[config.mk]
export PLATFORM = asap7
export DESIGN_NAME = pc_seq
export DESIGN_NICKNAME = d
export VERILOG_FILES = /design/src/rtl/pc_seq.sv
export SDC_FILE = /design/constraint.sdc
export NUM_CORES = 1
export LEC_CHECK = 0
export BUFFER_PORTS_ARGS = -buffer_cell BUFx4_ASAP7_75t_R
export CORE_MARGIN = 0.5
export CORE_UTILIZATION = 40
export CORNER = TC
export CTS_CLUSTER_DIAMETER = 40
export DETAILED_ROUTE_END_ITERATION = 7
export GPL_ROUTABILITY_DRIVEN = 0
export GPL_TIMING_DRIVEN = 0
export HOLD_SLACK_MARGIN = 2.0
export PLACE_DENSITY = 0.58
export SLEW_MARGIN = 20
export SYNTH_ARGS = -nofsm -noshare
export SYNTH_HDL_FRONTEND = slang
export SYNTH_SLANG_ARGS = --single-unit
[constraint.sdc]
# times in ps, capacitances in fF
create_clock -name clock -period 1092 [get_ports clock]
set_input_delay 163.8 -clock clock [delete_from_list [all_inputs] [get_ports clock]]
set_output_delay 163.8 -clock clock [all_outputs]
set_load 0.5 [all_outputs]
[src/rtl/pc_seq.sv]
// Program-counter sequencer: sequential advance, absolute/relative redirects,
// trap vectoring and a circular return-address stack with overflow/underflow pulses.
module pc_seq #(
  parameter int                 PC_W      = 32,
  parameter int                 OFF_W     = 16,
  parameter int                 STEP      = 4,
  parameter int                 RAS_DEPTH = 4,
  parameter logic [PC_W-1:0]    RESET_VEC = '0,
  parameter logic [PC_W-1:0]    TRAP_VEC  = PC_W'('h100),
  localparam int                LVL_W     = $clog2(RAS_DEPTH + 1)
) (
  input  logic               clock,
  input  logic               reset,
  input  logic               en_cnt,
  input  logic               en_offset,
  input  logic [OFF_W-1:0]   pc_offset,
  input  logic               en_jump,
  input  logic [PC_W-1:0]    jump_addr,
  input  logic               en_call,
  input  logic               en_ret,
  input  logic               en_trap,
  input  logic               fetch_ready,
  output logic [PC_W-1:0]    pc_cnt,
  output logic               fetch_valid,
  output logic [LVL_W-1:0]   ras_level,
  output logic               ras_overflow,
  output logic               ras_underflow
);

  localparam int PTR_W = $clog2(RAS_DEPTH);
  localparam int SHIFT = $clog2(STEP);

  // Handshake: pc_cnt is offered while fetch_valid=1; a sequential advance
  // happens only when en_cnt && fetch_ready. Redirects ignore fetch_ready
  // and force fetch_valid low for exactly one cycle (bubble).

  logic [PC_W-1:0]  pc_q, pc_d;
  logic             fv_q, fv_d;
  logic [LVL_W-1:0] lvl_q, lvl_d;
  logic             ovf_q, ovf_d;
  logic             unf_q, unf_d;
  logic [PTR_W-1:0] ptr_q, ptr_d;
  logic [PC_W-1:0]  ras_q [RAS_DEPTH];

  logic [PC_W-1:0]  pc_seq_w;
  logic [PC_W-1:0]  off_ext;
  logic [PC_W-1:0]  rel_tgt;
  logic [PTR_W-1:0] ptr_inc;
  logic [PTR_W-1:0] top_idx;
  logic             stack_full;
  logic             stack_empty;
  logic             push;

  assign pc_seq_w    = pc_q + PC_W'(STEP);
  assign off_ext     = PC_W'($signed(pc_offset));
  assign rel_tgt     = pc_q + (off_ext << SHIFT);
  assign ptr_inc     = (ptr_q == PTR_W'(RAS_DEPTH - 1)) ? '0 : ptr_q + 1'b1;
  assign top_idx     = (ptr_q == '0) ? PTR_W'(RAS_DEPTH - 1) : ptr_q - 1'b1;
  assign stack_full  = (lvl_q == LVL_W'(RAS_DEPTH));
  assign stack_empty = (lvl_q == '0);

  always_comb begin
    pc_d  = pc_q;
    fv_d  = 1'b1;
    lvl_d = lvl_q;
    ovf_d = 1'b0;
    unf_d = 1'b0;
    ptr_d = ptr_q;
    push  = 1'b0;
    if (en_trap) begin
      pc_d = TRAP_VEC;
      fv_d = 1'b0;
    end else if (en_jump) begin
      pc_d = jump_addr;
      fv_d = 1'b0;
    end else if (en_offset) begin
      pc_d = rel_tgt;
      fv_d = 1'b0;
    end else if (en_call) begin
      pc_d  = rel_tgt;
      fv_d  = 1'b0;
      push  = 1'b1;
      ptr_d = ptr_inc;
      // A full stack overwrites its oldest slot, which is the one ptr_q points at.
      if (stack_full) ovf_d = 1'b1;
      else            lvl_d = lvl_q + 1'b1;
    end else if (en_ret) begin
      fv_d = 1'b0;
      if (stack_empty) begin
        pc_d  = pc_seq_w;
        unf_d = 1'b1;
      end else begin
        pc_d  = ras_q[top_idx];
        ptr_d = top_idx;
        lvl_d = lvl_q - 1'b1;
      end
    end else if (en_cnt && fetch_ready) begin
      pc_d = pc_seq_w;
    end
  end

  always_ff @(posedge clock or posedge reset) begin
    if (reset) begin
      pc_q  <= RESET_VEC;
      fv_q  <= 1'b0;
      lvl_q <= '0;
      ovf_q <= 1'b0;
      unf_q <= 1'b0;
      ptr_q <= '0;
      for (int i = 0; i < RAS_DEPTH; i++) ras_q[i] <= '0;
    end else begin
      pc_q  <= pc_d;
      fv_q  <= fv_d;
      lvl_q <= lvl_d;
      ovf_q <= ovf_d;
      unf_q <= unf_d;
      ptr_q <= ptr_d;
      if (push) ras_q[ptr_q] <= pc_seq_w;
    end
  end

  assign pc_cnt        = pc_q;
  assign fetch_valid   = fv_q;
  assign ras_level     = lvl_q;
  assign ras_overflow  = ovf_q;
  assign ras_underflow = unf_q;

endmodule
# After elaboration in Yosys (flattened, before gate mapping)
# Index checks and enable logic that the tools add are counted.
word_totals:
  reg_bits: 168
  in_bits: 57
  out_inout_bits: 38
  word_cells: 78
op_classes:
  addsub: 6
  n_lt_le_gt_ge: 3
  n_eq_ne: 4
  muxes: 42
  bitwise: 5
  n_reduce_logical: 8
op_table:
  columns: ["op", "n"]
  rows:
  - ["$mux 32", 10]
  - ["$bwmux 128", 1]
  - ["$bmux 32 s2", 1]
  - ["$demux 32 s2", 1]
  - ["$add 32x3->32 const B", 1]
  - ["$add 32x32->32", 1]
  - ["$mux 1", 20]
  - ["$mux 3", 4]
  - ["$mux 2", 5]
  - ["$ge 3x3->1 const B", 2]
  - ["$not 2->3", 2]
  - ["$reduce_and 6->1", 1]
  - ["$reduce_bool 6->1", 1]
  - ["$reduce_and 5->1", 1]
  - ["$ne 2x2->1 const B", 2]
  - ["$add 3x1->3 const B", 1]
  - ["$eq 3x3->1 const B", 1]
  - ["$logic_not 3->1", 1]
  - ["$lt 3x1->1 const B", 1]
  - ["$not 1->1", 3]
  - ["$sub 3x1->3 const B", 1]
  - ["$add 2x1->2 const B", 1]
  - ["$eq 2x2->1 const B", 1]
  - ["$logic_and 1x1->1", 2]
  - ["other kinds (3)", 3]

# Depth between registers and ports, before layout
# Gate-level depths: netlist of the first run.
logic_depth:
  depth_word: 12
  ltp_mapped: 12

# Worst setup path after synthesis of the first run
# No wires, ideal clock.
synth_path:
  kind: "input port to flip-flop"
  from: "input port pc_offset[0]"
  to: "register pc_q[30] (netlist: pc_cnt[30])"
  setup_time_ps: 8.5
  arrival_time_ps: 451.5
  path_slack_ps: 632.0
  path_stages: 10
  path_buffers: 0
  path_cell_list: "AND2x2 -> FAx1 -> MAJx2 -> OR3x1 -> AO31x2 -> OA221x2 -> OAI21x1 -> AO32x1 -> XNOR2x2 -> OA211x2"
synth_between:
  elab_chain_len: 5
synth_lines:
  columns: ["item", "line_no", "rtl"]
  rows:
  - ["start, declared", "16", "input logic [OFF_W-1:0] pc_offset,"]
  - ["$add 32x32->32 (*)", "56", "assign rel_tgt = pc_q + (off_ext << SHIFT);"]
  - ["$mux 32", "79", "end else if (en_call) begin"]
  - ["$mux 32 (*)", "76", "end else if (en_offset) begin"]
  - ["$mux 32 (*)", "73", "end else if (en_jump) begin"]
  - ["$mux 32 (*)", "70", "if (en_trap) begin"]
  - ["end signal, assigned", "112", "pc_q <= pc_d;"]
  - ["end, declared", "37", "logic [PC_W-1:0] pc_q, pc_d;"]
# Mark *: on every way between the ends. The rest lies on a longest branch, timed or not.
# A chain may end at the register's enable or synchronous reset.

# Worst setup path after layout of the first run
layout_path:
  from: "register pc_q[4] (netlist: pc_cnt[4])"
  to: "register pc_q[30] (netlist: pc_cnt[30])"
layout_between:
  elab_chain_len: 7
  word_cells_on_any_way: 9
  cone_classes: "add/sub (2); mux (7)"
layout_lines:
  columns: ["item", "line_no", "rtl"]
  rows:
  - ["$add 32x3->32", "54", "assign pc_seq_w = pc_q + PC_W'(STEP);"]
  - ["$mux 32 (on tied branches)", "97, 89", null]
  - ["$mux 32", "87", "end else if (en_ret) begin"]
  - ["$mux 32", "79", null]
  - ["$mux 32 (*)", "76", null]
  - ["$mux 32 (*)", "73", null]
  - ["$mux 32 (*)", "70", null]
# Mark *: on every way between the ends. The rest lies on a longest branch, timed or not. The select of a mux whose other input is x is not followed.

==> impl_metrics.csv, run 1 <==
group,metric,value,unit
sta,finalCritPeriodShare,0.464,
sta,fmax,1.98,GHz
yosys,ys_top_cells_by_count,"AO21x1 (184), DFFASRHQNx1 (168), INVx1 (138)",
clock_tree,cts_buffers,17,
clock_tree,postCtsResizedCells,0,
pwr,peakVddDrop,0.00165,V
clock_tree,root_buffer,"BUFx4",
yosys,synth_area_leaders,"DFFASRHQNx1 (37%), AO21x1 (9.4%), OA211x2 (6.7%)",
detailed_routing,routed_via_density,8.07,
yosys,synthFlopType,"DFFASRHQNx1",
sta,skew,9.09,ps
finish,nNetsFinal,1658,
pwr,power_per_cell_area,4600,nW/µm²
sta,fin_crit,506,ps
yosys,yosysUniqueCellTypes,40,
pwr,p_switching,0.339,mW
detailed_routing,drt_wl_total,5290,µm
detailed_routing,wire_per_inst,3.00,µm
pwr,power_switching_share,0.370,
sta,rsz0062_at_grt,"false",
setup_path,path_max_fanout,8,
finish,layout-drive-gt1-share,0.363,
pwr,p_total,0.915,mW
pwr,power.internal,0.576,mW
setup_path,cp-start-kind,"register",
floorplanning,dieArea,471,µm²
floorplanning,start_util,0.405,
clock_tree,cts.clk_slew.worst_paths,18,ps
detailed_routing,drt-initial-drc-count,328,
clock_tree,clock_latency,92,ps
pwr,seqPwrFrac,0.343,
worst_hold_path,hp-class,"reg2reg",
setup_path,endpoint_kind,"register",
detailed_routing,m2Wirelength,2030,µm
placement,place.port_buffers,92,
clock_tree,cts_tree,"built",
run,cap_violations,0,
floorplanning,num_io_pins,95,
grt,grt_pass1_vias,12076,
yosys,syn_avg_cell_area,0.130,µm²
sta,setup_violations,0,
yosys,seq_area_frac_synth,0.371,
yosys,synth.top_cell.area_share,0.371,
detailed_routing,wl_m4,551,µm
detailed_routing,route.m3.wl,2630,µm
sta,worst_pin_slew,108,ps
detailed_routing,vias,14248,
setup_path,crit_arrival,586,ps
clock_tree,cts_setup_buffers,0,
clock_tree,cts_buffer_depth,2,
detailed_routing,drc_errors,0,
grt,grt_max_degree,45,
sta,hold_viol,0,
detailed_routing,highest_layer,"M5",
clock_tree,hold_buffers,0,
yosys,yosys_register_bits,168,
grt,gr-total-overflow,0,
finish,syn_to_final_growth,16.0,%
yosys,synth_top_cell_by_area,"DFFASRHQNx1",
floorplanning,row_count,76,
floorplanning,chipWidth,21.7,µm
setup_path,critPathKind,"reg2reg",
grt,grtUsageTotal,0.134,
yosys,syn_area,172,µm²
pwr,leakagePower,145,nW
detailed_routing,dr.pass1.iters,4,
setup_path,required,1172,ps
pwr,combPwrFrac,0.489,
yosys,yosysMostFrequentCell,"AO21x1",
yosys,syn_inst,1318,
detailed_routing,ant_nets,0,
floorplanning,die-height,21.7,µm
yosys,async_flop_share,1.00,
sta,fin_setup_tns,0,ps
sta,slew-limit-headroom,0.663,
floorplanning,coreArea,423,µm²
pwr,clock_power_share,0.168,
sta,slew_violations,0,
clock_tree,cts.sinks,168,
status,status,"completed",
clock_tree,htree_levels,4,
grt,grt_pass1_wl,7610,µm
yosys,ys.warnings.count,1,
placement,dp_hpwl,3900,µm
finish,n_antenna_cell,0,
[cell type report]
type | instances | area [µm²]
fill | 2292 | 224
multi-input combinational | 915 | 94.8
sequential | 168 | 63.7
timing repair buffer | 96 | 10.8
tie | 168 | 7.35
buffer | 96 | 7.01
inverter | 138 | 6.08
tap | 152 | 4.43
clock buffer | 22 | 4.07
clock inverter | 10 | 0.831
[final timing paths]
path                                              from                      to  slack [ps]  depth (start not counted)
worst max-delay path             pc_cnt[4]$_DFFE_PP0P_  pc_cnt[30]$_DFFE_PP0P_         586                          9
worst min-delay path            ras_q[107]$_DFFE_PP0P_  ras_q[107]$_DFFE_PP0P_          70                          2
worst max register to register   pc_cnt[4]$_DFFE_PP0P_  pc_cnt[30]$_DFFE_PP0P_         586                          9
worst min register to register  ras_q[107]$_DFFE_PP0P_  ras_q[107]$_DFFE_PP0P_          70                          2
max in group asynchronous                        reset  pc_cnt[31]$_DFFE_PP0P_         888                          3
min in group asynchronous                        reset   ras_q[38]$_DFFE_PP0P_          95                          2
[state kept, by name (all words and copies together) (netlist names)]
register and cells:
pc_cnt 32, fetch_valid 1, ras_q 128, ras_underflow 1
ras_level 3, ptr_q 2, ras_overflow 1
[cell usage in the layout, fill, tap and decap left out, types with 4 or more instances in the layout]
master and instances:
TIEHIx1 168, BUFx10 17, BUFx2 97, BUFx4 93, INVx3 5, AO221x1 11
OR4x1 14, DFFASRHQNx1 168, NAND2x1 98, XOR2x2 14, AND4x1 10, AO22x1 9
NOR2x1 75, AND2x2 95, AO21x1 184, INVx4 4, INVx1 137, XNOR2x2 61
AND5x1 4, AND3x1 26, AO32x1 17, AOI21x1 7, OR5x1 6, OR2x2 26
OAI21x1 22, OR3x1 58, OA21x2 50, OA211x2 99
[per-layer routing]
metal	vias up	global-route usage
M7	-	0
M6	0	0
M5	0	0.0217
M4	89	0.0240
M3	1071	0.274
M2	8184	0.333
M1	4904	-
[critical path: stages (launching register included)]
cell and delay [ps]:
DFFASRHQNx1 84, OR4x1 61, OR4x1 58, OR3x1 47, OR4x1 57, OR4x1 48, XNOR2x1 35, OA211x2 38
AO221x1 30, OA211x2 35
[power groups by stage]
stage,Sequential (mW),Combinational (mW),Clock (mW)
2_1_floorplan,0.314,0.363,0
3_3_place_gp,0.319,0.438,0
3_5_place_dp,0.317,0.441,0
4_1_cts,0.314,0.443,0.155
5_1_grt,0.318,0.465,0.161
6_report,0.314,0.447,0.154
[through the flow]
step	utilization	cell area [µm²]	std cells	setup slack (ps)	hold WS, ps
floorplan	-	179	1485	471	67.8
global placement	0.455	193	1729	279	69.6
detailed placement	0.459	194	1733	583	69.7
CTS	0.470	199	1765	590	69.8
global route	0.470	199	1765	578	71.6
finish	0.470	199	1765	586	69.8
[kinds of logic (layout without fill, tap and decap cells)]
logic type	count (synthesis)	count (layout)	synth area share
AOI/OAI and AO/OA	419	419	0.260
and+or+nand+nor	416	416	0.218
adders and majority gates	4	4	0.00348
other	1	168	0.000255
xor gates and xnor gates	76	76	0.0711
DFF	168	168	0.371
buffers and inverters	234	362	0.0761
(Power assumes the default switching activity.)
==> run 2, diff against run 1 <==
--- a/config.mk
+++ b/config.mk
@@ -14,7 +14,7 @@
 export GPL_ROUTABILITY_DRIVEN = 0
 export GPL_TIMING_DRIVEN = 0
 export HOLD_SLACK_MARGIN = 2.0
-export PLACE_DENSITY = 0.58
+export PLACE_DENSITY = 0.6
 export SLEW_MARGIN = 20
 export SYNTH_ARGS = -nofsm -noshare
 export SYNTH_HDL_FRONTEND = slang
==> constraint.sdc (replaced) <==
# times in ps, capacitances in fF
create_clock -name clock -period 410 [get_ports clock]
set_input_delay 61.5 -clock clock [delete_from_list [all_inputs] [get_ports clock]]
set_output_delay 61.5 -clock clock [all_outputs]
set_load 0.5 [all_outputs]
==> run 2 against run 1 <==
Non-clock buffer count rose by 43. Sequential share of layout area down 0.74 points. Global-route usage grew 0.45 points. Sequential power rose to 2.7 times the previous value. Total power increased to 2.7 times the previous value. The run now ends with negative setup slack unresolved. Final cell count rose by 2.4%. First-iteration DRC count fell by 4.3%. Die area did not move.
==> impl_metrics.csv, run 2 (same netlist as run 1, synthesis figures left out) <==
group,metric,value,unit
detailed_routing,drt-initial-drc-count,314,
finish,mostFrequentLayoutCells,"AO21x1 (184), DFFASRHQNx1 (168), TIEHIx1 (168)",
setup_path,crit_arrival,530,ps
sta,worst_pin_slew,99.9,ps
sta,fin_crit,446,ps
detailed_routing,ant_nets,0,
grt,grtUsageTotal,0.138,
clock_tree,cts_buffers,17,
setup_path,endpoint_kind,"register",
floorplanning,die-height,21.7,µm
run,cap_violations,0,
sta,finalCritPeriodShare,1.09,
sta,slew_violations,0,
sta,skew,6.31,ps
grt,grt_pass1_wl,7780,µm
setup_path,cp_common_cell,"OR4x1",
finish,nNetsFinal,1701,
status,status,"complete, but fails checks",
pwr,seqPwrFrac,0.339,
pwr,p_switching,0.922,mW
floorplanning,dieArea,471,µm²
finish,syn_to_final_growth,18.8,%
placement,dp_hpwl,3950,µm
finish,max_flop_register,"ras_q",
detailed_routing,vias,14529,
setup_path,required,494,ps
pwr,leakagePower,153,nW
floorplanning,chipWidth,21.7,µm
sta,fmax,2.24,GHz
detailed_routing,drt_wl_total,5440,µm
sta,worst_slack,-35.6,ps
pwr,power_switching_share,0.373,
detailed_routing,wl_m4,675,µm
pwr,combPwrFrac,0.492,
clock_tree,cts.sinks,168,
finish,fillers,2312,
clock_tree,cts_tree,"built",
detailed_routing,m2Wirelength,2010,µm
sta,hold_viol,0,
setup_path,critPathKind,"reg2reg",
sta,slew-limit-headroom,0.688,
detailed_routing,wire_per_inst,3.01,µm
clock_tree,root_buffer,"BUFx4",
detailed_routing,routed_via_density,8.04,
finish,multiInputGateArea,95.1,µm²
setup_path,slowest_stage,"DFFASRHQNx1",
detailed_routing,route.m3.wl,2680,µm
placement,pre_cts_ws,-88.7,ps
finish,layout-drive-gt1-share,0.384,
pwr,power.internal,1.55,mW
setup_path,slowest_delay,61,ps
detailed_routing,drc_errors,0,
clock_tree,htree_levels,4,
grt,gr-total-overflow,0,
finish,n_antenna_cell,0,
finish,final_common_cell,"AO21x1",
finish,fin_util,0.481,
placement,place.port_buffers,92,
floorplanning,num_io_pins,95,
setup_path,cp_cell_sequence,"BUFx6f -> OR4x1 -> OR4x1 -> OR3x2 -> OR4x1 -> BUFx3 -> OR3x1 -> AND2x4 -> OA211x2 -> OR3x1 -> OA21x2",
setup_path,path_max_fanout,4,
pwr,peakVddDrop,0.00448,V
status,violations,"negative setup slack",
setup_path,cp-start-kind,"register",
floorplanning,row_count,76,
grt,grt_max_degree,53,
clock_tree,cts_buffer_depth,2,
grt,grt_pass1_vias,12358,
sta,rsz0062_at_grt,"true",
pwr,clock_power_share,0.169,
pwr,power_per_cell_area,12100,nW/µm²
clock_tree,clock_latency,93,ps
sta,setup_violations,17,
clock_tree,cts.clk_slew.worst_paths,17,ps
finish,largest_register_ffs,128,
detailed_routing,dr.pass1.iters,4,
finish,regArea,63.7,µm²
floorplanning,coreArea,423,µm²
floorplanning,start_util,0.405,
worst_hold_path,hp-class,"in2reg",
[run 2: critical path: cells and delay by family, from the launching register on]
kind / cells / cell delay, ps
and+or+nand+nor: 7 / 268
DFF: 1 / 61
AOI/OAI and AO/OA: 2 / 55
buffers and inverters: 2 / 50
[run 2: final timing paths]
check / cells after the start / endpoint / slack [ps] / from
max: 11 / pc_cnt[28]$_DFFE_PP0P_ / -36 / pc_cnt[2]$_DFFE_PP0P_
min: 4 / pc_cnt[0]$_DFFE_PP0P_ / 11 / jump_addr[0]
max reg2reg: 11 / pc_cnt[28]$_DFFE_PP0P_ / -36 / pc_cnt[2]$_DFFE_PP0P_
min reg2reg: 2 / ras_q[102]$_DFFE_PP0P_ / 70 / ras_q[102]$_DFFE_PP0P_
max in group asynchronous: 6 / ras_q[17]$_DFFE_PP0P_ / 254 / reset
min in group asynchronous: 4 / ras_q[67]$_DFFE_PP0P_ / 19 / reset
[run 2: area by class of cell]
type,instances,area share
Sequential cell,168,0.313
Timing Repair Buffer,140,0.0722
Clock inverter,11,0.00637
Tie cell,168,0.0361
Multi-Input combinational cell,915,0.467
Inverter,138,0.0305
Tap cell,152,0.0218
Clock buffer,21,0.0191
Buffer,95,0.0348
[run 2: through the flow]
step | power [mW] | area [µm²] | cells | TNS, ps | hold slack, ps
floorplan | 1.80 | 179 | 1485 | -128 | 58.4
global placement | 2.01 | 193 | 1729 | -888 | 69.7
detailed placement | 2.02 | 194 | 1732 | -962 | 69.8
CTS | 2.45 | 202 | 1792 | -307 | 3.55
global route | 2.54 | 204 | 1808 | -381 | 3.40
finish | 2.47 | 204 | 1808 | -242 | 11.4
[run 2: power by group through the flow]
stage	combinational (mW)	clock, mW	sequential [mW]
after floorplan	0.966	0	0.833
after global placement	1.17	0	0.849
after detailed placement	1.17	0	0.846
after CTS	1.19	0.422	0.835
after global routing	1.26	0.437	0.845
final	1.21	0.418	0.836
[run 2: timing repair]
| action | CTS | global route |
|---|---|---|
| setup buffers | 23 | 16 |
| pin swaps | 19 | 24 |
| setup endpoints to repair | 65 | 48 |
| resized for setup | 12 | 13 |
| hold buffers | 5 | 2 |
| hold endpoints to repair | 30 | 2 |
[run 2: metal layers]
layer  GRT usage  part of all wire  up-vias
M7             0                 0        -
M6             0                 0        0
M5        0.0236             0.015        0
M4        0.0434              0.12       94
M3         0.278              0.49     1124
M2         0.332              0.37     8321
M1             -                 -     4990
==> run 3, diff against run 2 <==
--- a/config.mk
+++ b/config.mk
@@ -15,6 +15,7 @@
 export GPL_TIMING_DRIVEN = 0
 export HOLD_SLACK_MARGIN = 2.0
 export PLACE_DENSITY = 0.6
+export RECOVER_POWER = 100
 export SLEW_MARGIN = 20
 export SYNTH_ARGS = -nofsm -noshare
 export SYNTH_HDL_FRONTEND = slang
==> run 3 against run 2 <==
The run still ends with negative setup slack unresolved. Flip-flop and latch count unchanged. Via count is 0.19% higher. Hold slack worse by 1.1 ps. First-iteration DRC count rose by 14%. Clock power is essentially flat. Non-clock buffer count stayed put. Final cell count did not move. Critical path depth unchanged. Clock-buffer cell count unchanged. Sequential share of layout area rose by 0.19 points. Global-route usage unchanged. Maximum frequency shrank 1.1%. Critical path type unchanged.
==> impl_metrics.csv, run 3 (same netlist as run 1, synthesis figures left out) <==
group,metric,value,unit
finish,syn_to_final_growth,18.1,%
finish,nNetsFinal,1701,
floorplanning,dieArea,471,µm²
worst_hold_path,min_from,"jump_addr[5]",
sta,skew,7.65,ps
sta,fin_crit,451,ps
grt,grt_max_degree,53,
detailed_routing,wire_per_inst,3.01,µm
clock_tree,cts_buffers,17,
setup_path,cp-start-kind,"register",
floorplanning,chipWidth,21.7,µm
detailed_routing,drt_wl_total,5450,µm
pwr,peakVddDrop,0.00447,V
finish,fillers,2318,
floorplanning,start_util,0.405,
placement,dp_hpwl,3950,µm
grt,grt_pass1_wl,7780,µm
clock_tree,htree_levels,4,
detailed_routing,drt-initial-drc-count,358,
grt,grt_pass1_vias,12358,
setup_path,endpoint_kind,"register",
sta,fmax,2.22,GHz
floorplanning,num_io_pins,95,
grt,gr-total-overflow,0,
finish,mostFrequentLayoutCells,"AO21x1 (184), DFFASRHQNx1 (168), TIEHIx1 (168)",
setup_path,crit_arrival,535,ps
sta,fin_setup_tns,-305,ps
clock_tree,root_buffer,"BUFx4",
worst_hold_path,hp-class,"in2reg",
detailed_routing,vias,14556,
floorplanning,row_count,76,
status,violations,"negative setup slack",
sta,worst_pin_slew,254,ps
finish,fin_util,0.478,
worst_hold_path,whs_endpoint,"pc_cnt[5]$_DFFE_PP0P_",
worst_hold_path,holdPathStages,3,
floorplanning,die-height,21.7,µm
finish,max_flop_register,"ras_q",
clock_tree,clock_latency,94,ps
sta,hold_ws,10.4,ps
sta,slew_violations,0,
status,status,"complete, but fails checks",
grt,grtUsageTotal,0.138,
sta,slew-limit-headroom,0.205,
floorplanning,coreArea,423,µm²
detailed_routing,dr.pass1.iters,4,
sta,finalCritPeriodShare,1.10,
run,cap_violations,0,
finish,largest_register_ffs,128,
finish,final_common_cell,"AO21x1",
detailed_routing,routed_via_density,8.05,
sta,hold_viol,0,
setup_path,required,494,ps
pwr,leakagePower,150,nW
sta,rsz0062_at_grt,"true",
detailed_routing,ant_nets,0,
setup_path,reg2reg_depth,11,
clock_tree,cts.sinks,168,
setup_path,r2r_end,"pc_cnt[28]$_DFFE_PP0P_",
detailed_routing,drc_errors,0,
setup_path,rr_startpoint,"pc_cnt[2]$_DFFE_PP0P_",
sta,worst_slack,-40.7,ps
setup_path,critPathKind,"reg2reg",
sta,setup_violations,18,
setup_path,rrSetupSlack,-41,ps
clock_tree,cts.clk_slew.worst_paths,21,ps
pwr,power_per_cell_area,12200,nW/µm²
placement,place.port_buffers,92,
clock_tree,cts_tree,"built",
setup_path,path_max_fanout,4,
finish,n_antenna_cell,0,
finish,layout-drive-gt1-share,0.383,
clock_tree,cts_buffer_depth,2,
[run 3: cell type report]
class / count / area [µm²] / area share
Timing Repair Buffer: 140 / 13.6 / 0.0670
Multi-Input combinational cell: 915 / 95.1 / 0.469
Inverter: 138 / 6.14 / 0.0303
Tap cell: 152 / 4.43 / 0.0219
Clock buffer: 21 / 3.89 / 0.0192
Sequential cell: 168 / 63.7 / 0.314
Buffer: 95 / 7.09 / 0.0350
Clock inverter: 11 / 1.30 / 0.00641
Tie cell: 168 / 7.35 / 0.0363
[run 3: worst max-delay path by stage]
stage	startpoint	end	slack, ps	cells past startpoint
2_1_floorplan	pc_cnt[4]$_DFFE_PP0P_	pc_cnt[30]$_DFFE_PP0P_	-41	9
3_5_place_dp	pc_cnt[2]$_DFFE_PP0P_	pc_cnt[30]$_DFFE_PP0P_	-89	10
6_report	pc_cnt[2]$_DFFE_PP0P_	pc_cnt[28]$_DFFE_PP0P_	-41	11
5_1_grt	pc_cnt[2]$_DFFE_PP0P_	pc_cnt[28]$_DFFE_PP0P_	-41	11
3_3_place_gp	pc_cnt[4]$_DFFE_PP0P_	pc_cnt[30]$_DFFE_PP0P_	-86	9
4_1_cts	pc_cnt[2]$_DFFE_PP0P_	pc_cnt[30]$_DFFE_PP0P_	-40	10
[run 3: layer usage]
layer / wire, µm / GRT usage / vias up / part of all wire
M1: - / - / 4990 / -
M2: 1980 / 0.332 / 8316 / 0.36
M7: 0 / 0 / - / 0
M3: 2690 / 0.278 / 1157 / 0.49
M5: 80 / 0.0236 / 0 / 0.015
M4: 691 / 0.0434 / 93 / 0.13
M6: 0 / 0 / 0 / 0
[run 3: critical path: stages, from the launching register on]
cell and delay (ps):
DFFASRHQNx1 62, BUFx6f 24, OR4x1 39, OR4x1 45, OR3x2 45, OR4x1 50, BUFx3 27, OR3x1 35
AND2x4 24, OA211x2 30, OR3x1 32, OA21x2 25
[run 3: through the flow]
stage	total power, mW	setup slack [ps]	std cells	cell area [µm²]
after floorplan	1.80	-41.4	1485	179
final	2.47	-40.7	1808	203
after CTS	2.45	-40.0	1792	202
after detailed placement	2.02	-88.7	1732	194
after global routing	2.54	-40.7	1808	203
after global placement	2.01	-86.0	1729	193
[run 3: what timing repair did]
item / in CTS / in global routing
resized for setup: 12 / 13
pin swaps: 19 / 24
hold buffers: 5 / 2
hold endpoints to repair: 30 / 2
setup buffers: 23 / 16
setup endpoints to repair: 65 / 48
[run 3: power breakdown]
part           internal, mW  total (mW)  switching (mW)
combinational         0.625        1.21           0.587
sequential            0.709       0.836           0.127
clock                 0.209       0.418           0.209
